<file path="src/rtl/spi_master_engine.sv">
// SPI master shift engine: pulls bytes from the TX FIFO (or sends 0xFF),
// shifts them out on SCLK/MOSI, and pushes received bytes into the RX FIFO.
module spi_master_engine #(
    parameter int C_DATA_WIDTH = 32,
    parameter int MIN_DIV      = 5
) (
    input  logic                    clk,
    input  logic                    nrst,
    input  logic                    spi_ena,
    input  logic                    tx_sel,
    input  logic [C_DATA_WIDTH-1:0] fifo_rdata,
    output logic                    fifo_rena,
    output logic [C_DATA_WIDTH-1:0] fifo_wdata,
    output logic                    fifo_wena,
    output logic                    spi_busy,
    input  logic                    msb_first,
    input  logic                    delay_byte,
    input  logic                    cpol,
    input  logic                    cpha,
    input  logic [7:0]              n_delay_byte,
    input  logic [23:0]             clk_div,
    output logic                    sclk,
    output logic                    cs_n,
    output logic                    mosi,
    input  logic                    miso
);

    localparam logic [23:0] MIN_HDIV = 24'(MIN_DIV);

    typedef enum logic [2:0] {
        IDLE, SETUP, SHIFT, BYTE_END, GAP, FINISH
    } state_t;

    state_t      state, state_nx;
    logic [23:0] hdiv, hdiv_in, cnt;
    logic [4:0]  edge_cnt;
    logic [1:0]  bend_cnt;
    logic [32:0] gap_cnt, gap_last;
    logic        cpol_l, cpha_l, msb_l, dly_l, btx_sel;
    logic [7:0]  ndly_l;
    logic [7:0]  tx_shift, rx_shift, rx_next, byte_in;
    logic        sclk_r, mosi_r;
    logic [C_DATA_WIDTH-1:0] wdata_r;
    logic        half_done, first_setup, edge_now, last_edge, sample, shift_tx;

    assign hdiv_in     = (clk_div < MIN_HDIV) ? MIN_HDIV : clk_div;
    assign half_done   = (cnt == hdiv - 24'd1);
    assign gap_last    = 33'({ndly_l, 1'b0}) * 33'(hdiv) - 33'd1;
    assign first_setup = (state == SETUP) && (cnt == '0);
    // edge 1 fires on the SETUP->SHIFT boundary, edges 2..16 inside SHIFT
    assign edge_now    = half_done && ((state == SETUP) || (state == SHIFT));
    assign last_edge   = edge_now && (state == SHIFT) && (edge_cnt == 5'd15);
    // edge_cnt holds edges already done, so edge_cnt[0]==0 means an odd edge
    assign sample      = edge_now && (cpha_l ? edge_cnt[0] : ~edge_cnt[0]);
    assign shift_tx    = edge_now && (cpha_l ? ~edge_cnt[0]
                                             : (edge_cnt[0] && (edge_cnt != 5'd15)));
    assign byte_in     = tx_sel ? fifo_rdata[7:0] : 8'hFF;
    assign rx_next     = msb_l ? {rx_shift[6:0], miso} : {miso, rx_shift[7:1]};

    assign cs_n       = (state == IDLE);
    assign spi_busy   = (state != IDLE);
    assign sclk       = sclk_r;
    assign mosi       = mosi_r;
    assign fifo_wdata = wdata_r;
    assign fifo_rena  = first_setup && tx_sel;
    assign fifo_wena  = (state == BYTE_END) && (bend_cnt == 2'd0) && !btx_sel;

    // Next-state selection
    always_comb begin
        state_nx = state;
        case (state)
            IDLE:     if (spi_ena) state_nx = SETUP;
            SETUP:    if (half_done) state_nx = SHIFT;
            SHIFT:    if (last_edge) state_nx = BYTE_END;
            BYTE_END: if (bend_cnt == 2'd2) begin
                          if (!spi_ena)                          state_nx = FINISH;
                          else if (dly_l && (ndly_l != 8'd0))    state_nx = GAP;
                          else                                   state_nx = SETUP;
                      end
            GAP:      if (gap_cnt == gap_last) state_nx = SETUP;
            FINISH:   if (half_done) state_nx = IDLE;
            default:  state_nx = IDLE;
        endcase
    end

    // State register
    always_ff @(posedge clk or negedge nrst) begin
        if (!nrst) state <= IDLE;
        else       state <= state_nx;
    end

    // Configuration snapshot taken when a transaction starts
    always_ff @(posedge clk or negedge nrst) begin
        if (!nrst) begin
            cpol_l <= 1'b0;
            cpha_l <= 1'b0;
            msb_l  <= 1'b0;
            dly_l  <= 1'b0;
            ndly_l <= '0;
            hdiv   <= MIN_HDIV;
        end else if ((state == IDLE) && spi_ena) begin
            cpol_l <= cpol;
            cpha_l <= cpha;
            msb_l  <= msb_first;
            dly_l  <= delay_byte;
            ndly_l <= n_delay_byte;
            hdiv   <= hdiv_in;
        end
    end

    // Half-period, edge, byte-end and gap counters
    always_ff @(posedge clk or negedge nrst) begin
        if (!nrst) begin
            cnt      <= '0;
            edge_cnt <= '0;
            bend_cnt <= '0;
            gap_cnt  <= '0;
        end else begin
            if ((state_nx != state) || half_done ||
                !((state == SETUP) || (state == SHIFT) || (state == FINISH)))
                cnt <= '0;
            else
                cnt <= cnt + 24'd1;
            if (first_setup)   edge_cnt <= '0;
            else if (edge_now) edge_cnt <= edge_cnt + 5'd1;
            bend_cnt <= ((state == BYTE_END) && (state_nx == BYTE_END)) ? bend_cnt + 2'd1 : '0;
            gap_cnt  <= ((state == GAP) && (state_nx == GAP)) ? gap_cnt + 33'd1 : '0;
        end
    end

    // SCLK generation and MOSI shifting
    always_ff @(posedge clk or negedge nrst) begin
        if (!nrst) begin
            sclk_r   <= 1'b0;
            mosi_r   <= 1'b0;
            tx_shift <= '0;
            btx_sel  <= 1'b0;
        end else begin
            if (state == IDLE)  sclk_r <= cpol;
            else if (edge_now)  sclk_r <= ~sclk_r;
            // CPHA=0 presents bit 0 of the order now and pre-shifts; CPHA=1
            // keeps the byte whole so edge 1 emits the first bit.
            if (first_setup) begin
                btx_sel  <= tx_sel;
                mosi_r   <= msb_l ? byte_in[7] : byte_in[0];
                tx_shift <= cpha_l ? byte_in
                          : (msb_l ? {byte_in[6:0], 1'b0} : {1'b0, byte_in[7:1]});
            end else if (shift_tx) begin
                mosi_r   <= msb_l ? tx_shift[7] : tx_shift[0];
                tx_shift <= msb_l ? {tx_shift[6:0], 1'b0} : {1'b0, tx_shift[7:1]};
            end
        end
    end

    // MISO assembly and RX word capture at edge 16
    always_ff @(posedge clk or negedge nrst) begin
        if (!nrst) begin
            rx_shift <= '0;
            wdata_r  <= '0;
        end else begin
            if (sample) rx_shift <= rx_next;
            if (last_edge && !btx_sel)
                wdata_r <= {{(C_DATA_WIDTH-8){1'b0}}, (sample ? rx_next : rx_shift)};
        end
    end

endmodule

</file>
<file path="config.mk">
export PLATFORM = ihp-sg13g2
export DESIGN_NAME = spi_master_engine
export DESIGN_NICKNAME = d
export VERILOG_FILES = /design/src/rtl/spi_master_engine.sv
export SDC_FILE = /design/constraint.sdc
export NUM_CORES = 1
export LEC_CHECK = 0
export ABC_CLOCK_PERIOD_IN_PS = 4450
export BUFFER_PORTS_ARGS = -buffer_cell sg13g2_buf_2
export CAP_MARGIN = 10
export CORE_MARGIN = 18
export CORE_UTILIZATION = 30
export DETAILED_ROUTE_END_ITERATION = 12
export PLACE_DENSITY_LB_ADDON = 0.2
export SLEW_MARGIN = 20
export SYNTH_ARGS = -nofsm -noshare
export SYNTH_HDL_FRONTEND = slang
export SYNTH_SLANG_ARGS = --single-unit
</file>
<file path="constraint.sdc">
create_clock -name clk -period 4.45 [get_ports clk]
set_clock_uncertainty 0.15 [all_clocks]
set_input_delay 1.335 -clock clk [delete_from_list [all_inputs] [get_ports clk]]
set_output_delay 1.335 -clock clk [all_outputs]
set_load 0.005 [all_outputs]
</file>
==> summary.md <==
| Metric | Value |
|---|---|
| Status | finished, violations left |
| Failing checks | fanout limit |
| Largest family of logic cells by synthesized area | simple AND/OR/NAND/NOR gates |
| Post-placement cell count | 3119 |
| Post-Route WL | 72.4 mm |
| Die width | 367 um |
| PD cells | 96.4 mW/mm^2 |
| Flops & latches, synth | 129 |
| Share of layout cells above drive strength 1 | 10.4% |
| Arrival @ worst endpoint | 4390 ps |
| Slew HR | 81.7% |
| Overall Global Routing Usage | 6.92% |
| Fin crit share | 98.2% |
| Setup CP Type | reg2reg |
| Synth Flop Type | dfrbpq_1 |
| Clock root buffer | buf_16 |
| Crit path buffers/inverters | 11 |
| DR vias | 18800 |
| Port buffer count | 62 |
| RePlAce Congestion | 0.507 |
| Largest net degree at the start of global routing | 17 |
| Unique masters post-synth | 40 |
| CP max FO | 8 |
| Crit-path slowest cell | and4_2 |
| N_taps | 0 |
| Crit path max-delay family | simple AND/OR/NAND/NOR gates |
| Xor and xnor area share after synthesis | 19.3% |
| Clk buf depth | 3 |
| ANT cells | 0 |
| Peak supply drop | 9.34 mV |
| CTS buffer count | 49 |
| Mux cell area share after synthesis | 5.52% |
| Avg Synthesized Cell Area | 12.5 um^2 |
| WP data required | 4470 ps |
| CP endpoint kind | register |
| Fin area | 0.0393 mm^2 |
| Setup TNS Final | 0 ps |
| Cells after Synth | 2633 |
| HPWL after DPL | 59.8 mm |
| Simple logic cell fraction of the synthesized area | 29.0% |
| Most frequent CP cell | buf_8 |
| CTS sink count | 129 |
| Routed Antenna Nets | 0 |
| Startpoint types | register |
| H-Tree Depth | 5 |
| Routed length on Metal4 | 1.92 mm |
| FMAX | 229 MHz |
| Post-place instance area | 0.0361 mm^2 |
| Wire length on Metal2 | 38.3 mm |
| TritonCTS clock tree | built |
| Final Critical Period | 4370 ps |
| Metal3 wire length | 32.2 mm |
| # setup viols final | 0 |
| Die Span Y | 367 um |
| Drt pass-1 iters | 5 |
| # hold bufs at CTS | 0 |
| Synth warnings | 1 |
| Core area | 0.109 mm^2 |
| Nets | 3327 |
| Finished Layout Cells | 3253 |
| Worst-path clk slew | 20 ps |
| Post-Syn Area | 0.0329 mm^2 |
| Starting density of the core | 30.3% |
| Max-fanout violation count | 1 |
| Max cap viols | 0 |
| First-pass GRT wire length | 114 mm |
| Area growth syn-to-layout | 19.6% |
| Vias in the first global route | 18900 |
| Rows | 87 |
| Fin. Hold Viols | 0 |
| Clock Latency Late Sink | 310 ps |
| Die area | 0.135 mm^2 |
| IO Pins | 111 |
| Complex-gate fraction of the synthesized area | 15.5% |
| Leak | 4520 nW |
| Slew Viols, Final | 0 |
| Pwr Total | 3.79 mW |
| Fillcell total | 7292 |
| Post-synthesis sequential area ratio | 19.2% |
| Remaining DRCs | 0 |
| Drt wl/cell | 22.3 um |
| Slew @ Worst Pin | 458 ps |
| Min-Delay Path Class | reg2reg |
| Total gr overflow | 0 |
| RSZ-0062 raised after global routing | true |
| Antenna violations before repair | 0 |
| CP max stage delay | 240 ps |
| Iter 0 DRT Violations | 842 |
| Mean number of vias per cell | 5.78 |
logic make-up (layout without fill, tap and decap cells):
logic type      Yosys count  in the layout
buf+inv                 395            992
compound gates          500            500
mux                      99             99
simple gates           1071           1071
flops                   129            129
xor+xnor                438            438
other cells               1             24
power by group:
part / switching (mW) / total [mW] / internal (mW)
logic: 0.0337 / 0.0517 / 0.0176
clock network: 0.586 / 2.18 / 1.59
registers: 0.000302 / 1.56 / 1.56
total: 0.620 / 3.79 / 3.17
cells in the mapped netlist (10+ instances only):
cell	count	share of area, %
nand2b_1	53	1.5
buf_16	12	1.7
nor2_1	163	3.6
o21ai_1	203	5.6
a22oi_1	76	2.5
inv_1	63	1.0
and4_1	16	0.71
nand3_1	100	2.8
buf_8	19	1.4
nand4_1	51	1.7
a21o_1	50	1.9
a21oi_1	124	3.4
dfrbpq_1	129	19
nand2_2	10	0.33
xor2_1	153	6.8
or3_1	22	0.85
and2_1	84	2.3
xnor2_1	285	13
nor3_1	60	1.7
buf_2	51	1.4
a221oi_1	45	2.0
nor2b_1	40	1.1
nand2_1	334	7.4
buf_1	232	5.1
or2_1	39	1.1
buf_4	17	0.75
mux2_1	98	5.4
and3_1	22	0.85
nor4_1	23	0.76
nor3_2	32	1.6
metrics by stage:
stage	setup WS (ps)	util [%]	hold slack, ps
floorplan	310	-	94.3
global placement	-143	33.2	104
detailed placement	-236	33.2	107
CTS	1.43	35.6	114
global route	-287	36.2	127
finish	80.4	36.2	113
flip-flops by register name, indices dropped and copies added (netlist names), 2 cells and up:
signal      flops
state           3
cnt            24
hdiv           24
bend_cnt        2
edge_cnt        5
fifo_wdata      8
gap_cnt        33
rx_shift        8
ndly_l          8
tx_shift        8
cell usage in the layout (no fill, tap or decap), drive strengths merged:
| cell type | count |
|---|---|
| and3 | 22 |
| nand3 | 100 |
| or3 | 23 |
| nor3 | 92 |
| xor2 | 153 |
| a21o | 50 |
| dfrbpq | 129 |
| nand2 | 344 |
| buf | 927 |
| and4 | 16 |
| nand3b | 9 |
| nor4 | 25 |
| a21oi | 126 |
| o21ai | 203 |
| xnor2 | 285 |
| mux2 | 98 |
| nand2b | 53 |
| or4 | 7 |
| nor2b | 41 |
| and2 | 84 |
| mux4 | 1 |
| a221oi | 45 |
| or2 | 39 |
| inv | 65 |
| nor2 | 165 |
| nand4 | 51 |
| tielo | 24 |
| a22oi | 76 |
final cells by class:
class / instances / area [um^2] / share of cell area [%]
clock buffer: 49 / 2220 / 5.65
sequential: 129 / 6340 / 16.1
tie: 24 / 174 / 0.443
clock inverter: 1 / 5.44 / 0.0138
timing repair buffer: 878 / 7250 / 18.4
multi-input combinational: 2108 / 23000 / 58.5
inverter: 64 / 350 / 0.890
routing by layer:
layer	GRT usage, %	vias to the layer above	part of all wire, %
Metal5	0	-	0.022
Metal4	0.328	2	2.7
Metal3	11.7	287	44
Metal2	16.1	8394	53
Metal1	-	10100	-
worst paths after layout:
path                                       start                    end  slack [ps]  cells past startpoint
setup / recovery           ndly_l[2]$_DFFE_PN0P_  gap_cnt[32]$_DFF_PN0_          80                     31
hold / removal             bend_cnt[0]$_DFF_PN0_  bend_cnt[0]$_DFF_PN0_         110                      1
setup reg to reg           ndly_l[2]$_DFFE_PN0P_  gap_cnt[32]$_DFF_PN0_          80                     31
hold reg to reg            bend_cnt[0]$_DFF_PN0_  bend_cnt[0]$_DFF_PN0_         110                      1
max in group asynchronous                   nrst   hdiv[20]$_DFFE_PN0P_        2260                      4
min in group asynchronous                   nrst      cnt[13]$_DFF_PN0_        1070                      1
timing repair:
| action | in CTS | in global routing |
|---|---|---|
| setup endpoints to repair | 35 | 72 |
| pin swaps | 41 | 111 |
| gates resized for setup | 37 | 59 |
| gates cloned | 0 | 0 |
| setup buffers | 33 | 51 |
| endpoints found under the hold margin | 0 | 0 |
No activity file was read; power rests on OpenSTA's default activity.
